<file path="config.mk">
export PLATFORM = ihp-sg13g2
export DESIGN_NAME = uart_rx
export DESIGN_NICKNAME = d
export VERILOG_FILES = /design/src/rtl/uart_pkg.sv /design/src/rtl/sync_2ff.sv /design/src/rtl/uart_rx.sv
export SDC_FILE = /design/constraint.sdc
export NUM_CORES = 1
export LEC_CHECK = 0
export BUFFER_PORTS_ARGS = -buffer_cell sg13g2_buf_4
export CAP_MARGIN = 20
export CORE_MARGIN = 35
export CORE_UTILIZATION = 55
export DETAILED_ROUTE_END_ITERATION = 10
export PLACE_DENSITY_LB_ADDON = 0.08
export SLEW_MARGIN = 20
export SYNTH_ARGS = -nofsm -noshare
export SYNTH_HDL_FRONTEND = slang
export SYNTH_SLANG_ARGS = --single-unit
</file>
<file path="constraint.sdc">
create_clock -name clk -period 1.7 [get_ports clk]
set_input_delay 0.34 -clock clk [delete_from_list [all_inputs] [get_ports clk]]
set_output_delay 0.34 -clock clk [all_outputs]
set_load 0.01 [all_outputs]
</file>
<file path="src/rtl/uart_pkg.sv">
// Shared UART definitions: receiver FSM state encodings and bit-timing derivation,
// so the transmitter and receiver agree on the same constants.
package uart_pkg;

    localparam logic [1:0] StIdle  = 2'd0;
    localparam logic [1:0] StStart = 2'd1;
    localparam logic [1:0] StData  = 2'd2;
    localparam logic [1:0] StStop  = 2'd3;

    // Clock cycles per bit: f_MHz * 1e6 / baud_rate, truncated.
    function automatic int unsigned calc_t_baud(input int unsigned f_mhz,
                                                input int unsigned baud);
        return (f_mhz * 32'd1000000) / baud;
    endfunction

    // Cycles from the start-bit edge to its midpoint.
    function automatic int unsigned calc_half(input int unsigned t_baud);
        return t_baud / 2;
    endfunction

endpackage

</file>
<file path="src/rtl/sync_2ff.sv">
// Two-flop synchronizer for one asynchronous input bit, with a configurable reset value.
module sync_2ff #(
    parameter logic ResetVal = 1'b1
) (
    input  logic clk_i,
    input  logic rst_i,
    input  logic d_i,
    output logic q_o
);

    logic meta_q;
    logic sync_q;

    always_ff @(posedge clk_i or posedge rst_i) begin
        if (rst_i) begin
            meta_q <= ResetVal;
            sync_q <= ResetVal;
        end else begin
            meta_q <= d_i;
            sync_q <= meta_q;
        end
    end

    assign q_o = sync_q;

endmodule

</file>
<file path="src/rtl/uart_rx.sv">
// UART receiver: mid-bit sampling of a synchronized RX line, LSB-first, one stop bit,
// with a single-entry output register guarded by a valid/ack handshake.
module uart_rx
    import uart_pkg::*;
#(
    parameter int unsigned n         = 8,
    parameter int unsigned f_MHz     = 50,
    parameter int unsigned baud_rate = 9600
) (
    input  logic         clk,
    input  logic         rst,
    input  logic         RX,
    input  logic         data_ack,
    output logic [n-1:0] data_out,
    output logic         data_valid,
    output logic         frame_err,
    output logic         overrun,
    output logic         busy
);

    localparam int unsigned TBaud = calc_t_baud(f_MHz, baud_rate);
    localparam int unsigned Half  = calc_half(TBaud);
    localparam int unsigned CntTW = (TBaud > 1) ? $clog2(TBaud) : 1;
    localparam int unsigned CntIW = $clog2(n + 1);

    localparam logic [CntTW-1:0] BitLast  = CntTW'(TBaud - 1);
    localparam logic [CntTW-1:0] HalfLast = CntTW'(Half - 1);
    localparam logic [CntTW-1:0] CntTOne  = CntTW'(1);
    localparam logic [CntIW-1:0] DataLast = CntIW'(n - 1);
    localparam logic [CntIW-1:0] CntIOne  = CntIW'(1);

    logic rx_s;

    logic [1:0]       state_q, state_d;
    logic [CntTW-1:0] cnt_t_q, cnt_t_d;
    logic [CntIW-1:0] cnt_i_q, cnt_i_d;
    logic [n-1:0]     shift_q, shift_d;
    logic [n-1:0]     data_out_q, data_out_d;
    logic             data_valid_q, data_valid_d;
    logic             frame_err_q, frame_err_d;
    logic             overrun_q, overrun_d;

    sync_2ff #(
        .ResetVal (1'b1)
    ) u_sync (
        .clk_i (clk),
        .rst_i (rst),
        .d_i   (RX),
        .q_o   (rx_s)
    );

    always_comb begin
        state_d      = state_q;
        cnt_t_d      = cnt_t_q;
        cnt_i_d      = cnt_i_q;
        shift_d      = shift_q;
        data_out_d   = data_out_q;
        data_valid_d = data_valid_q;
        frame_err_d  = 1'b0;
        overrun_d    = 1'b0;

        // An ack only matters while data is pending; a completing frame below re-arms valid.
        if (data_ack) begin
            data_valid_d = 1'b0;
        end

        unique case (state_q)
            StIdle: begin
                if (!rx_s) begin
                    state_d = StStart;
                    cnt_t_d = '0;
                end
            end
            StStart: begin
                if (cnt_t_q == HalfLast) begin
                    cnt_t_d = '0;
                    if (!rx_s) begin
                        state_d = StData;
                        cnt_i_d = '0;
                    end else begin
                        state_d = StIdle;
                    end
                end else begin
                    cnt_t_d = cnt_t_q + CntTOne;
                end
            end
            StData: begin
                if (cnt_t_q == BitLast) begin
                    cnt_t_d        = '0;
                    shift_d        = shift_q >> 1;
                    shift_d[n-1]   = rx_s;
                    cnt_i_d        = cnt_i_q + CntIOne;
                    if (cnt_i_q == DataLast) begin
                        state_d = StStop;
                    end
                end else begin
                    cnt_t_d = cnt_t_q + CntTOne;
                end
            end
            StStop: begin
                if (cnt_t_q == BitLast) begin
                    cnt_t_d = '0;
                    state_d = StIdle;
                    if (rx_s) begin
                        data_out_d   = shift_q;
                        data_valid_d = 1'b1;
                        overrun_d    = data_valid_q & ~data_ack;
                    end else begin
                        frame_err_d  = 1'b1;
                    end
                end else begin
                    cnt_t_d = cnt_t_q + CntTOne;
                end
            end
            default: begin
                state_d = StIdle;
            end
        endcase
    end

    always_ff @(posedge clk or posedge rst) begin
        if (rst) begin
            state_q      <= StIdle;
            cnt_t_q      <= '0;
            cnt_i_q      <= '0;
            shift_q      <= '0;
            data_out_q   <= '0;
            data_valid_q <= 1'b0;
            frame_err_q  <= 1'b0;
            overrun_q    <= 1'b0;
        end else begin
            state_q      <= state_d;
            cnt_t_q      <= cnt_t_d;
            cnt_i_q      <= cnt_i_d;
            shift_q      <= shift_d;
            data_out_q   <= data_out_d;
            data_valid_q <= data_valid_d;
            frame_err_q  <= frame_err_d;
            overrun_q    <= overrun_d;
        end
    end

    assign data_out   = data_out_q;
    assign data_valid = data_valid_q;
    assign frame_err  = frame_err_q;
    assign overrun    = overrun_q;
    assign busy       = (state_q != StIdle);

endmodule

</file>
-- Word-level counts from Yosys, hierarchy flattened
Cells that the tools add are included.
- $add $sub $neg: 2
- equality and inequality tests: 12
- muxes and demuxes: 25
- bitwise logic cells: 2
- reduce and logical (&&, ||, !) cells: 8
- operators with widths (cell ; number):
    13-bit two-way mux ; 3
    13-bit one-hot mux with 3 select lines ; 1
    13-bit by 1-bit adder with 13-bit output, second input constant ; 1
    13-bit by 12-bit == test with 1-bit output, second input constant ; 1
    13-bit == test, second input constant ; 1
    2-bit two-way mux ; 6
    4-bit two-way mux ; 3
    2-bit inequality test, second input constant ; 6
    1-bit two-way mux ; 10
    2-bit one-hot mux with 4 select lines ; 1
    4-bit one-hot mux with 2 select lines ; 1
    5-bit AND reduction ; 1
    4-bit by 1-bit adder with 4-bit output, second input constant ; 1
    2-bit == test, second input constant ; 2
    4-bit by 3-bit == test with 1-bit output, second input constant ; 1
    4-bit AND reduction ; 1
    2-bit nonzero test ; 2
    3-bit AND reduction ; 1
    2-bit by 1-bit == test with 1-bit output, second input constant ; 1
    2-bit logical NOT ; 1
    2-bit AND reduction ; 1
    2-bit OR reduction ; 1
    1-bit AND ; 1
    1-bit NOT ; 1
- register bits after elaboration: 40
- input bits: 4
- output and inout port bits: 12
- logic and storage cells: 59

-- Logic depth before layout (Yosys ltp)
Gate-level depths: netlist of run 1.
- word-level depth: 5
- depth in mapped cells: 7
- gate-level depth less buffers: 5

-- Cells and area by module
A second synthesis of run 1 with hierarchy kept.
- cell total of the unflattened synthesis: 181
- area, all modules: 3496.3 um^2
- modules (own cells, without submodules) (module ; instances ; cells an instance ; area an instance (um^2) ; seq. area each (um^2)):
    uart_rx ; 1 ; 176 ; 3376.5 ; 1861.6
    sync_2ff ; 1 ; 5 ; 119.8 ; 98.0

-- Worst setup path before layout of run 1
Ideal clock, no wire load.
- path type: reg2reg
- start point: register cnt_t_q[0]
- end point: register data_out_q[0] (netlist: data_out[0])
- library setup time: 0.118 ns
- arrival time: 1.139 ns
- data required time: 1.582 ns
- slack: 0.443 ns
- cell stages (with the launch flop): 8
- path through: dfrbpq_1 -> nand3_1 -> or4_1 -> or3_1 -> buf_4 -> or3_1 -> buf_4 -> mux2_1
- cells in the longest elaborated chain, start to end: 2
- RTL lines (element ; RTL line ; source):
    from (decl) ; uart_rx.sv:35 ; logic [CntTW-1:0] cnt_t_q, cnt_t_d;
    from (signal assigned) ; uart_rx.sv:133 ; cnt_t_q <= cnt_t_d;
    13-bit == test ; uart_rx.sv:101 ; if (cnt_t_q == BitLast) begin
    3-bit AND reduction (no source line) ; -- ;
    to (signal assigned) ; uart_rx.sv:136 ; data_out_q <= data_out_d;
    to (decl) ; uart_rx.sv:38 ; logic [n-1:0] data_out_q, data_out_d;
No other way between the ends.
A chain may end at the register's enable or synchronous reset.

-- Final worst setup path of run 1
- start point: register cnt_t_q[0]
- end point: register data_out_q[1] (netlist: data_out[1])
The elaborated chain is that of the path after synthesis.

==> reports/summary.md, run 1 <==
The logs give 0 for the number of violations of the max-capacitance limit and 0.00375 mm² for the summed area of non-filler cells in the final layout. The share of Yosys cell area claimed by the top area cell type works out to 58.4%. The layout cell share with drive strength beyond 1 was 11.7%; the average routed wire per standard cell was 26.4 µm.

Category of the critical setup timing path: register to register. The floorplan has 19 rows. Entering global routing, the biggest net connects 9 pins. Port buffering added 15 buffers. The library cell used most frequently in the layout, excluding fill and tap cells, is sg13g2_dfrbpq_1. The first element of the critical path was cnt_t_q[0]. The repair_antennas step left the layout with diodes totalling 0. Worst vdd rail ir drop: 3.57 mV. Leaving out fill and tap cells, the most frequent cells in the layout are 40 x sg13g2_dfrbpq_1, 24 x sg13g2_buf_4, 19 x sg13g2_nor2_1. 16 I/O pins were placed. Later-pin clock latency in the skew report: 0.22 ns.

After routing, the total negative slack on setup checks comes to 0 ns. In this run the most critical hold path is launched from u_sync.meta_q. The global-route wire length before repair was 8.35 mm; the distinct cell type count after synthesis was 28.

The horizontal extent of the die is 148 µm. Across the routed clock network, the largest skew measured is 0.00501 ns. From bottom edge to top edge, the die measures 148 µm.

For the via count of the first global-routing pass, the log shows 1377. The count of pins over their slew limit was 0; the total power divided by cell area was 568 mW/mm². For the pin with the worst max-slew slack, the measured transition is 0.318 ns. Summing the sequential cell areas from Yosys gives 58.4% of the chip area.

Global routing finished with a remaining overflow of 0. The run gives 0 as the post-CTS setup-driven buffer insertion count. The worst setup path is captured at a register. The number of synthesis warnings was 1; the final net count was 211. In this run, post-CTS repair resized a total of 0 instances.

The run gives 0 as the remaining design rule violation count. The clock net in this run drives a total of 40 sinks. The startpoint identified for the worst register-to-register timing path is cnt_t_q[0].

The area growth from synthesis to layout is 11.9%. Detailed routing inserted a total of 1340 vias. Data on the critical path arrives at its endpoint at 1.56 ns. The count of nets left with antenna violations once routing finished came out at 0. Detailed placement ended at an HPWL of 4.15 mm. The worst setup path is launched from a register. Maximum fanout along the worst path: 7. The number of buffers inserted for hold repair after clock tree synthesis was 0; the length of the first detailed-routing pass in iterations was 4. Clock tree synthesis selected as its root buffer the cell sg13g2_buf_4. The worst-case hold slack was 0.205 ns. The mean number of vias per cell was 6.54. Maximum frequency from static timing analysis: 0.687 GHz. For the static leakage power, the log shows 139 nW.

In this run the cell area measured after placement is 0.00362 mm². The final critical path takes up 85.7% of the cycle. The path class of the tightest hold or removal check is register to register. In this run, the number of DRC markers left after iteration 0 of detailed routing was 102.

Once the floorplan was initialized, standard cells occupied 60.0% of the core. Cells fill 67.2% of the core in the end. The final layout contains routed wiring with a total length of 5.40 mm.

The clock slew at the register clock pins of the worst setup and hold paths is 0.04 ns, and the final weighted congestion in routability-driven placement is 0.476. The floorplan step defined a die boundary enclosing 0.0219 mm². Headroom to the max-slew limit came out at 87.3%.

In the post-synthesis netlist, the biggest area contributors are sg13g2_dfrbpq_1 58%, sg13g2_mux2_1 8.1%, sg13g2_nor2_1 4.1%. The run gives 2.45 mm as the total Metal3 wirelength after detailed routing. Setup repair after global routing left no endpoint under its margin. The cell area that synthesis handed to floorplanning was 0.00335 mm². The max-fanout violation count was 0. The sum of Metal4 wire segment lengths after detailed routing was 128 µm.

The run finished with clean final reports. The worst path in the final design needs a cycle of 1.46 ns, including I/O delays and setup. Setup violations remaining at the end of the flow were counted as 0.

Number of instances in the synthesized netlist: 172. The number of buffers created by CTS is 9. Global routing consumed, over all layers together, 3.37% of the routing resources. Count of inserted tapcells: 0. For the final-report hold violation count, the log shows 0. The number of antenna violations at the first check in global routing is 0, and the Metal2 wire length is 2.82 mm.

The run gives 2 as the buffer depth of the longest clock path. The net count after synthesis came out at 176. TritonCTS built the clock tree. Post-synthesis cell type with the largest combined area: sg13g2_dfrbpq_1. The register bit total from synthesis is 40, and the H-tree level count is 3. The run gives 0.00558 mm² as the area of the placeable core. The average instance in the mapped netlist occupies 19.5 µm².

STA puts the critical path data required time at 1.81 ns.
[final timing paths]
| path | slack, ns | depth (start not counted) | end |
|---|---|---|---|
| setup / recovery | 0.24 | 6 | data_out[1] |
| hold / removal | 0.21 | 0 | u_sync.q_o |
| setup reg to reg | 0.24 | 6 | data_out[1] |
| hold reg to reg | 0.21 | 0 | u_sync.q_o |
| max in group asynchronous | 0.79 | 4 | cnt_i_q[3] |
| min in group asynchronous | 0.45 | 2 | u_sync.meta_q |
[registers in the layout (all words and copies together), names as in the netlist]
register	cells
cnt_i_q	4
cnt_t_q	13
data_out	8
data_valid	1
frame_err	1
overrun	1
shift_q	8
state_q	2
u_sync.meta_q	1
u_sync.q_o	1
[cells in the mapped netlist]
cell type / count
sg13g2_nand4_1: 6
sg13g2_or4_1: 3
sg13g2_buf_1: 3
sg13g2_nor4_1: 4
sg13g2_buf_4: 2
sg13g2_inv_1: 11
sg13g2_nand3_1: 5
sg13g2_xor2_1: 6
sg13g2_a22oi_1: 4
sg13g2_and4_1: 1
sg13g2_mux2_1: 15
sg13g2_and3_1: 1
sg13g2_xnor2_1: 3
sg13g2_nor2b_1: 2
sg13g2_a221oi_1: 2
sg13g2_or2_1: 2
sg13g2_a21o_1: 1
sg13g2_mux4_1: 1
sg13g2_and2_1: 1
sg13g2_buf_2: 1
sg13g2_nand2_1: 14
sg13g2_a21oi_1: 5
sg13g2_o21ai_1: 10
sg13g2_nand2b_1: 4
sg13g2_dfrbpq_1: 40
sg13g2_nor3_1: 3
sg13g2_or3_1: 3
sg13g2_nor2_1: 19
[cell families after synthesis]
group           share of synthesized area [%]
simple gates                             18.2
flops                                    58.4
compound gates                           6.60
buf+inv                                  3.57
mux                                      9.25
xor+xnor                                 3.90
[power by group]
group / switching (mW) / internal, mW
Sequential: 0.0787 / 1.39
Combinational: 0.157 / 0.118
Clock: 0.195 / 0.194
Total: 0.431 / 1.70
[critical path, stage by stage (launching register included)]
cell	delay, ns
sg13g2_dfrbpq_1	0.22
sg13g2_nand3_1	0.15
sg13g2_or4_1	0.24
sg13g2_or3_1	0.16
sg13g2_or3_1	0.27
sg13g2_buf_1	0.15
sg13g2_mux2_1	0.14
[final cells by class]
class / instances / area, µm²
clock buffer: 9 / 131
fill: 258 / 1830
inverter: 11 / 59.9
multi-input combinational: 115 / 1270
sequential: 40 / 1960
timing repair buffer: 30 / 327
[stage by stage]
stage          setup WS [ns]  power [mW]  cells
3_3_place_gp           0.314        1.74    196
5_1_grt                0.179        2.21    205
3_5_place_dp           0.285        1.75    196
6_report               0.244        2.13    205
2_1_floorplan          0.443        1.67    172
4_1_cts                0.263        2.14    205
[layer usage]
metal | GRT usage [%] | share of wire (%) | vias to the layer above
Metal1 | - | - | 705
Metal2 | 7.83 | 52 | 611
Metal3 | 5.76 | 45 | 24
Metal4 | 0.101 | 2.4 | 0
Metal5 | 0 | 0 | -
No activity file was read; power rests on OpenSTA's default activity.
==> run 2: changes to the inputs <==
--- a/config.mk
+++ b/config.mk
@@ -5,11 +5,13 @@
 export SDC_FILE = /design/constraint.sdc
 export NUM_CORES = 1
 export LEC_CHECK = 0
+export ABC_AREA = 1
 export BUFFER_PORTS_ARGS = -buffer_cell sg13g2_buf_4
 export CAP_MARGIN = 20
 export CORE_MARGIN = 35
 export CORE_UTILIZATION = 55
 export DETAILED_ROUTE_END_ITERATION = 10
+export HOLD_SLACK_MARGIN = 0.08
 export PLACE_DENSITY_LB_ADDON = 0.08
 export SLEW_MARGIN = 20
 export SYNTH_ARGS = -nofsm -noshare
==> run 2 against run 1 <==
  * Routed wire length rose by 2.5%
  * Global-route usage rose by 0.25 points
  * Sequential share of layout area decreased by 0.70 points
  * Sequential power is 3% lower
  * Clock skew is 0.00081 ns lower
  * Critical path depth up 3
  * Non-clock buffer count is 5 lower
==> reports/summary.md, run 2 <==
The run gives 4 (unchanged) as the length of the first detailed-routing pass in iterations. The run gives 5.54 mm (+2.5%) as the final wirelength. The most congested layer reported by global routing is Metal2.

The total congestion overflow after global routing came out at 0 (unchanged). Worst vdd rail ir drop: 6.27 mV (+76%). For the count of pins over their slew limit, the log shows 0 (unchanged).

The ratio of final minimum period to clock period works out to 75.1% (-11 points). The share of Yosys cell area claimed by the top area cell type works out to 57.0% (-1.4 points). The die extent in y came out at 149 µm (+0.65%).

The logs give 40 (unchanged) for the number of sinks handled by clock tree synthesis and 0.504 (+5.9%) for the final weighted congestion in routability-driven placement. Internal power component: 1.68 mW (-1.2%). The area of the placeable core came out at 0.00595 mm² (+6.6%).

The run gives 0 (unchanged) as the remaining design rule violation count. The tools report the number of buffers inserted for hold repair after clock tree synthesis as 0 (unchanged). The logs give 1519 (+13%) for the total vias in the final route and 0 ns (unchanged) for the post-route setup TNS. The master cell of the clock root buffer is sg13g2_buf_4. Setup repair after global routing left no endpoint under its margin. The transition time at the pin with the least slew margin was 0.295 ns (-0.0221 ns). The cell area after placement was 0.00367 mm² (+1.4%); the routing usage on Metal4 was 0% (-0.10 points). TritonCTS built the clock tree. The average routed wire per standard cell is 22.1 µm (-16%), and the headroom to the max-slew limit is 88.2% (+0.88 points). The tools report the maximum number of pins on one net before global-route repair as 9 (unchanged). The final non-filler cell total is 250 (+22%). The mean number of vias per cell is 6.08 (-7.0%), and the summed area of non-filler cells in the final layout is 0.00380 mm² (+1.4%). Leaving out fill and tap cells, the most frequent cell in the layout is sg13g2_dfrbpq_1.

Walking the worst path, the cells encountered are nand2_2 > nor2b_2 > inv_2 > nor2_2 > nand2_2 > inv_2 > nand3_1 > buf_1 > o21ai_1. The run gives 220 (+28%) as the number of instances in the synthesized netlist. Cell type of the slowest stage on the worst timing path: sg13g2_dfrbpq_1. The global-route track usage on Metal3 is 5.91% (+0.14 points).

The tools report the buffer depth of the longest clock path as 2 (unchanged). The H-tree level count is 3 (unchanged), and the total power divided by cell area is 560 mW/mm² (-1.5%). The run gives 0 (unchanged) as the count of antenna-violating nets left after detailed routing.

Horizontal extent of the die: 149 µm (+0.65%). The post-DP HPWL is 4.42 mm (+6.6%), and the Metal2 track demand over resource is 8.88% (+1.0 points). The cell area after synthesis is 0.00344 mm² (+2.5%), and the worst-case hold slack is 0.198 ns (-0.00736 ns).

The tools report the number of violations of the max-capacitance limit as 0 (unchanged). For the switching power, the log shows 0.448 mW (+4.0%). The cell total after placement was 241 (+23%). The max-fanout violation count is 0 (unchanged), and the number of primary I/O pins is 16 (unchanged). The top cell types in the final layout, fill and taps aside, are 40 x sg13g2_dfrbpq_1, 39 x sg13g2_nand2_1, 33 x sg13g2_inv_1. The tools report the net count after synthesis as 224 (+27%). The flow ran to the end, and the final reports show no timing, DRC or antenna violations.

The worst min-delay path category was register to register. The flip-flop count of the largest register, all copies and words added is 13 (unchanged). The proportion of total power due to net switching came out at 21.1% (+0.83 points). The number of port buffers was 15 (unchanged).

The sequential share of power came out at 66.7% (-2.1 points). The logs give 0.783 GHz (+14%) for the maximum frequency from static timing analysis and 0 (unchanged) for the post-CTS setup-driven buffer insertion count. The shortest period the worst path allows came out at 1.28 ns (-0.179 ns). The tools report the number of core rows as 20 (+1). The clock slew at the register clock pins of the worst setup and hold paths works out to 0.04 ns (about the same). The kind of start point of the critical path was a register. Setup slack of the most critical reg-to-reg path: 0.42 ns (+0.18 ns).

sg13g2_dfrbpq_1 takes more of the synthesized area than any other cell. For the initial core utilization, the log shows 57.7% (-2.3 points). Counting instances in the post-synthesis netlist gives the leading cell types as 40 x sg13g2_dfrbpq_1, 39 x sg13g2_nand2_1, 33 x sg13g2_inv_1, 25 x sg13g2_o21ai_1, 20 x sg13g2_nor2_1. For the post-cts sizing count, the log shows 0 (unchanged). The run gives 3.62% (+0.25 points) as the total global-route track usage. The arrival time of data at the critical path endpoint is 1.37 ns (-0.19 ns).

The synthesized area per cell is 15.6 µm² (-20%), and the maximum fanout along the worst path is 8 (+1). The register bit total from synthesis was 40 (unchanged). For the distinct cell type count after synthesis, the log shows 23 (-18%). Number of cells traversed by the worst register-to-register path: 9 (+3). The setup slack after layout came out at 0.423 ns (+0.179 ns).

The number of buffers created by CTS was 9 (unchanged). Initial detailed-routing violation count: 92 (-9.8%). The worst register-to-register path ends at data_out[5]. The tools report the final count of negative-setup-slack endpoints as 0 (unchanged).

By area the synthesized netlist is led by sg13g2_dfrbpq_1 57%, sg13g2_nand2_1 8.2%, sg13g2_o21ai_1 6.6%. The logs give 9.05 mm (+8.4%) for the global-route wire length before repair and 1551 (+13%) for the via count of the first global-routing pass. For the count of inserted tapcells, the log shows 0 (unchanged). The count of antenna diodes in the layout was 0 (unchanged); the share of synthesized area occupied by flip-flops and latches was 57.0% (-1.4 points). The number of antenna violations at the first check in global routing was 0 (unchanged); the worst path required time was 1.79 ns (-0.02 ns).

The relative area change from synthesis to final layout was 10.6%. The register with the most flip-flops in the final layout is cnt_t_q. The tools report the part of the power in the clock network as 18.4% (about the same). The tools report the destination of the critical timing path as data_out[5]. Final-report hold violation count: 0 (unchanged).

The logs give 0.00420 ns (-0.000810 ns) for the clock tree skew after final layout and 153 nW (+10%) for the static leakage power. The layout cell share with drive strength beyond 1 works out to 16.8% (+5.1 points). The critical path endpoint category was a register. Combinational power share: 14.9% (+2.0 points). For the final net count, the log shows 256 (+21%). The area of the die was 0.0222 mm² (+1.3%).

First element of the critical path: cnt_t_q[0]. In the synthesized netlist the dominant register cell turns out to be sg13g2_dfrbpq_1. The most repeated cell in the gate-level netlist after synthesis was sg13g2_dfrbpq_1.

The worst-case setup slack after placement is 0.428 ns (+0.143 ns), and the delay of the slowest critical-path stage is 0.22 ns (-0.05 ns). The critical path in this run is classified as register to register. The number of synthesis warnings is 1 (unchanged). The tools report the launching point of the worst reg2reg path as cnt_t_q[0]. Later-pin clock latency in the skew report: 0.22 ns (about the same).
## run 2: per-stage QoR
stage                     power [mW]  utilization (%)
after floorplan                 1.66                -
after global placement          1.74             61.7
after detailed placement        1.75             61.7
after CTS                       2.14             63.9
after global routing            2.22             63.9
final                           2.13             63.9
## run 2: how the worst min path moves through the flow
stage | endpoint | slack (ns) | cells past startpoint | startpoint
3_3_place_gp | u_sync.q_o | 0.18 | 0 | u_sync.meta_q
3_5_place_dp | u_sync.q_o | 0.19 | 0 | u_sync.meta_q
2_1_floorplan | u_sync.q_o | 0.18 | 0 | u_sync.meta_q
5_1_grt | u_sync.q_o | 0.21 | 0 | u_sync.meta_q
6_report | u_sync.q_o | 0.20 | 0 | u_sync.meta_q
4_1_cts | u_sync.q_o | 0.20 | 0 | u_sync.meta_q
## run 2: cells by family after synthesis
family                    after synthesis  synth area share, %
DFF                                    40                 57.0
xor gates and xnor gates                1                0.422
buffers and inverters                  42                 8.08
and+or+nand+nor                       101                 24.9
AOI/OAI and AO/OA                      36                 9.61
## run 2: power groups by stage
stage / clock network, mW / registers [mW] / logic, mW
floorplan: 0 / 1.42 / 0.237
global placement: 0 / 1.43 / 0.309
detailed placement: 0 / 1.43 / 0.319
CTS: 0.405 / 1.42 / 0.321
global route: 0.434 / 1.43 / 0.361
finish: 0.392 / 1.42 / 0.316
## run 2: area by class of cell
cell class	count	area (µm²)
Fill cell	301	2150
Sequential cell	40	1960
Multi-Input combinational cell	138	1200
Timing Repair Buffer	25	296
Inverter	38	216
Clock buffer	9	131
## run 2: worst max-delay path, delay by kind of cell (launching register included)
| family | cells | cell delay, ns |
|---|---|---|
| AOI/OAI and AO/OA | 1 | 0.11 |
| buffers and inverters | 3 | 0.30 |
| DFF | 1 | 0.22 |
| and+or+nand+nor | 5 | 0.52 |
## run 2: per-layer routing
layer   up-vias  wire [µm]
Metal5        -          0
Metal1      798          -
Metal4        0         89
Metal2      693       2930
Metal3       28       2520
==> run 3: changes to the inputs <==
--- a/config.mk
+++ b/config.mk
@@ -5,11 +5,11 @@
 export SDC_FILE = /design/constraint.sdc
 export NUM_CORES = 1
 export LEC_CHECK = 0
-export ABC_AREA = 1
+export ABC_AREA = 0
 export BUFFER_PORTS_ARGS = -buffer_cell sg13g2_buf_4
 export CAP_MARGIN = 20
 export CORE_MARGIN = 35
-export CORE_UTILIZATION = 55
+export CORE_UTILIZATION = 52
 export DETAILED_ROUTE_END_ITERATION = 10
 export HOLD_SLACK_MARGIN = 0.08
 export PLACE_DENSITY_LB_ADDON = 0.08
==> constraint.sdc (replaced) <==
create_clock -name clk -period 1 [get_ports clk]
set_input_delay 0.2 -clock clk [delete_from_list [all_inputs] [get_ports clk]]
set_output_delay 0.2 -clock clk [all_outputs]
set_load 0.01 [all_outputs]
==> run 3 against run 2 <==
  * Setup slack worse by 0.60 ns
  * The run now ends with negative setup slack unresolved
  * Clock power up 97%
  * Cell count up 8.8%
  * Combinational power rose to 2.8 times the previous value
  * Sequential cell count unchanged
==> reports/summary.md, run 3 (synthesis gave the netlist of run 1 again) <==
The final count of negative-setup-slack endpoints is 35 (+35). The run gives 0 (unchanged) as the count of pins over their slew limit. Initial detailed-routing violation count: 72 (-22%). Setup repair after global routing could not meet its margin everywhere. The run gives -0.177 ns (-0.600 ns) as the setup slack after layout. The H-tree level count was 3 (unchanged). The logs give 9 (unchanged) for the number of buffers created by CTS and 0.22 ns (about the same) for the later-pin clock latency in the skew report. The global-route wire length before repair was 9.24 mm (+2.1%); the arrival time of data at the critical path endpoint was 1.28 ns (-0.09 ns).

Transition time at the pin with the least slew margin: 0.220 ns (-0.0753 ns). The run finished, with violations left. The area growth from synthesis to layout is 33.1%. Final non-filler cell total: 272 (+8.8%). For the count of inserted tapcells, the log shows 0 (unchanged). The ratio of final minimum period to clock period is 118% (+43 points), and the switching power is 0.914 mW (+100%). Maximum frequency from static timing analysis: 0.850 GHz (+8.5%). The number of port buffers works out to 15 (unchanged). CTS placed an instance of sg13g2_buf_4 at the clock tree root.

The run gives 20 (unchanged) as the number of core rows. The worst vdd rail ir drop was 7.60 mV (+21%); the static leakage power was 127 nW (-17%). The tools report the area of the placeable core as 0.00606 mm² (+1.8%). The proportion of total power due to net switching is 22.1% (+1.0 points), and the final wirelength is 6.00 mm (+8.4%). For the combinational power share, the log shows 21.8% (+6.9 points).

The worst-case setup slack after placement came out at -0.171 ns (-0.599 ns). The final-report hold violation count is 0 (unchanged), and the maximum number of pins on one net before global-route repair is 9 (unchanged). Register name with the most flops: cnt_t_q. The number of sinks handled by clock tree synthesis came out at 40 (unchanged). The critical path is of the register to register type. The flip-flop count of the largest register, all copies and words added works out to 13 (unchanged). The area of the die came out at 0.0226 mm² (+1.7%).

The most frequent standard cell in the layout excluding fill and tap cells was sg13g2_buf_1. The part of the power in the clock network came out at 18.7% (+0.3 points). The logs give 91.2% (+3.0 points) for the headroom to the max-slew limit and 0 (unchanged) for the count of antenna-violating nets left after detailed routing.

The cell total after placement is 241 (unchanged), and the total vias in the final route is 1569 (+3.3%). The maximum fanout along the worst path works out to 5 (-3). The total global-route track usage was 3.64% (+0.018 points); the total power divided by cell area was 926 mW/mm² (+65%). The number of violations of the max-capacitance limit was 0 (unchanged).

The critical path endpoint category was a register. For the clock tree skew after final layout, the log shows 0.00553 ns (+0.00133 ns). The clock slew at the register clock pins of the worst setup and hold paths is 0.04 ns (about the same), and the die extent in y is 150 µm (+0.84%). The via count of the first global-routing pass was 1565 (+0.90%). The logs give 59.5% (-7.2 points) for the sequential share of power and 4.13 mW (+94%) for the post-layout total power. Layout cell share with drive strength beyond 1: 23.9% (+7.1 points).

The final reports fail on negative setup slack. The logs give 0.00402 mm² (+9.6%) for the cell area after placement and 271 (+5.9%) for the final net count. TritonCTS built the clock tree. The number of antenna violations at the first check in global routing came out at 0 (unchanged). In this run the worst hold path is classified as input port to register. The tools report the final standard cell utilization of the core as 73.6% (+9.8 points). The mean number of vias per cell is 5.77 (-5.1%).

The shortest period the worst path allows is 1.18 ns (-0.0998 ns), and the horizontal extent of the die is 150 µm (+0.84%). For the internal power component, the log shows 3.22 mW (+92%). The worst setup path is launched from a register. Buffer depth of the longest clock path: 2 (unchanged). The summed area of non-filler cells in the final layout came out at 0.00446 mm² (+17%). The run gives 0 (unchanged) as the total congestion overflow after global routing. For the length of the first detailed-routing pass in iterations, the log shows 4 (unchanged).

The max-fanout violation count was 0 (unchanged). In the layout the commonest cells are 62 x sg13g2_buf_1, 32 x sg13g2_dfrbpq_1, 28 x sg13g2_buf_4. The worst path required time came out at 1.11 ns (-0.68 ns). The logs give 0 (unchanged) for the count of antenna diodes in the layout and 16 (unchanged) for the number of primary I/O pins. The tools report the remaining design rule violation count as 0 (unchanged). The initial core utilization is 55.3% (-2.4 points), and the average routed wire per standard cell is 22.1 µm (-0.38%).

The final weighted congestion in routability-driven placement is 0.495 (-1.7%), and the post-DP HPWL is 4.42 mm (unchanged).
==> run 3: metrics by stage <==
| stage | TNS [ns] | hold slack, ns |
|---|---|---|
| floorplan | -2.37 | 0.184 |
| global placement | -2.53 | 0.185 |
| detailed placement | -2.86 | 0.188 |
| CTS | -3.17 | 0.0878 |
| global route | -6.45 | 0.165 |
| finish | -4.40 | 0.176 |
==> run 3: power by group through the flow <==
| stage | sequential, mW | clock (mW) | combinational (mW) |
|---|---|---|---|
| final | 2.46 | 0.774 | 0.899 |
| after global routing | 2.47 | 0.851 | 0.979 |
| after CTS | 2.45 | 0.791 | 0.760 |
| after detailed placement | 2.47 | 0 | 0.711 |
| after global placement | 2.46 | 0 | 0.674 |
| after floorplan | 2.46 | 0 | 0.385 |
==> run 3: critical path: stages, from the launching register on <==
cell and delay, ns:
sg13g2_dfrbpq_2 0.19, sg13g2_nand3_1 0.10, sg13g2_or4_1 0.20, sg13g2_or3_1 0.17, sg13g2_or3_1 0.17, sg13g2_buf_4 0.10, sg13g2_mux2_1 0.12
==> run 3: layer usage <==
metal	vias to the layer above	routed length (µm)	global-route usage [%]
Metal1	827	-	-
Metal5	-	0	0
Metal4	0	234	0
Metal2	697	3070	8.47
Metal3	45	2700	6.30
==> run 3: what timing repair did <==
action	CTS	global route
pin swaps	14	10
setup buffers	5	9
endpoints found under the hold margin	0	1
setup endpoints to repair	37	37
resized for setup	19	6
hold buffers	0	1
==> run 3: cell type report <==
| class | instances | area [µm²] |
|---|---|---|
| Clock buffer | 16 | 181 |
| Multi-Input combinational cell | 115 | 1340 |
| Timing Repair Buffer | 90 | 900 |
| Sequential cell | 40 | 1970 |
| Inverter | 11 | 67.1 |
| Fill cell | 276 | 1600 |
==> run 3: path summary, 6_finish.rpt <==
check / start / to / slack (ns) / cells past startpoint
setup / recovery: cnt_t_q[2] / data_out[6] / -0.18 / 6
hold / removal: data_ack / overrun / 0.18 / 3
setup reg to reg: cnt_t_q[2] / data_out[6] / -0.18 / 6
hold reg to reg: u_sync.meta_q / u_sync.q_o / 0.20 / 0
max in group asynchronous: rst / data_out[3] / 0.50 / 4
min in group asynchronous: rst / cnt_t_q[8] / 0.24 / 2
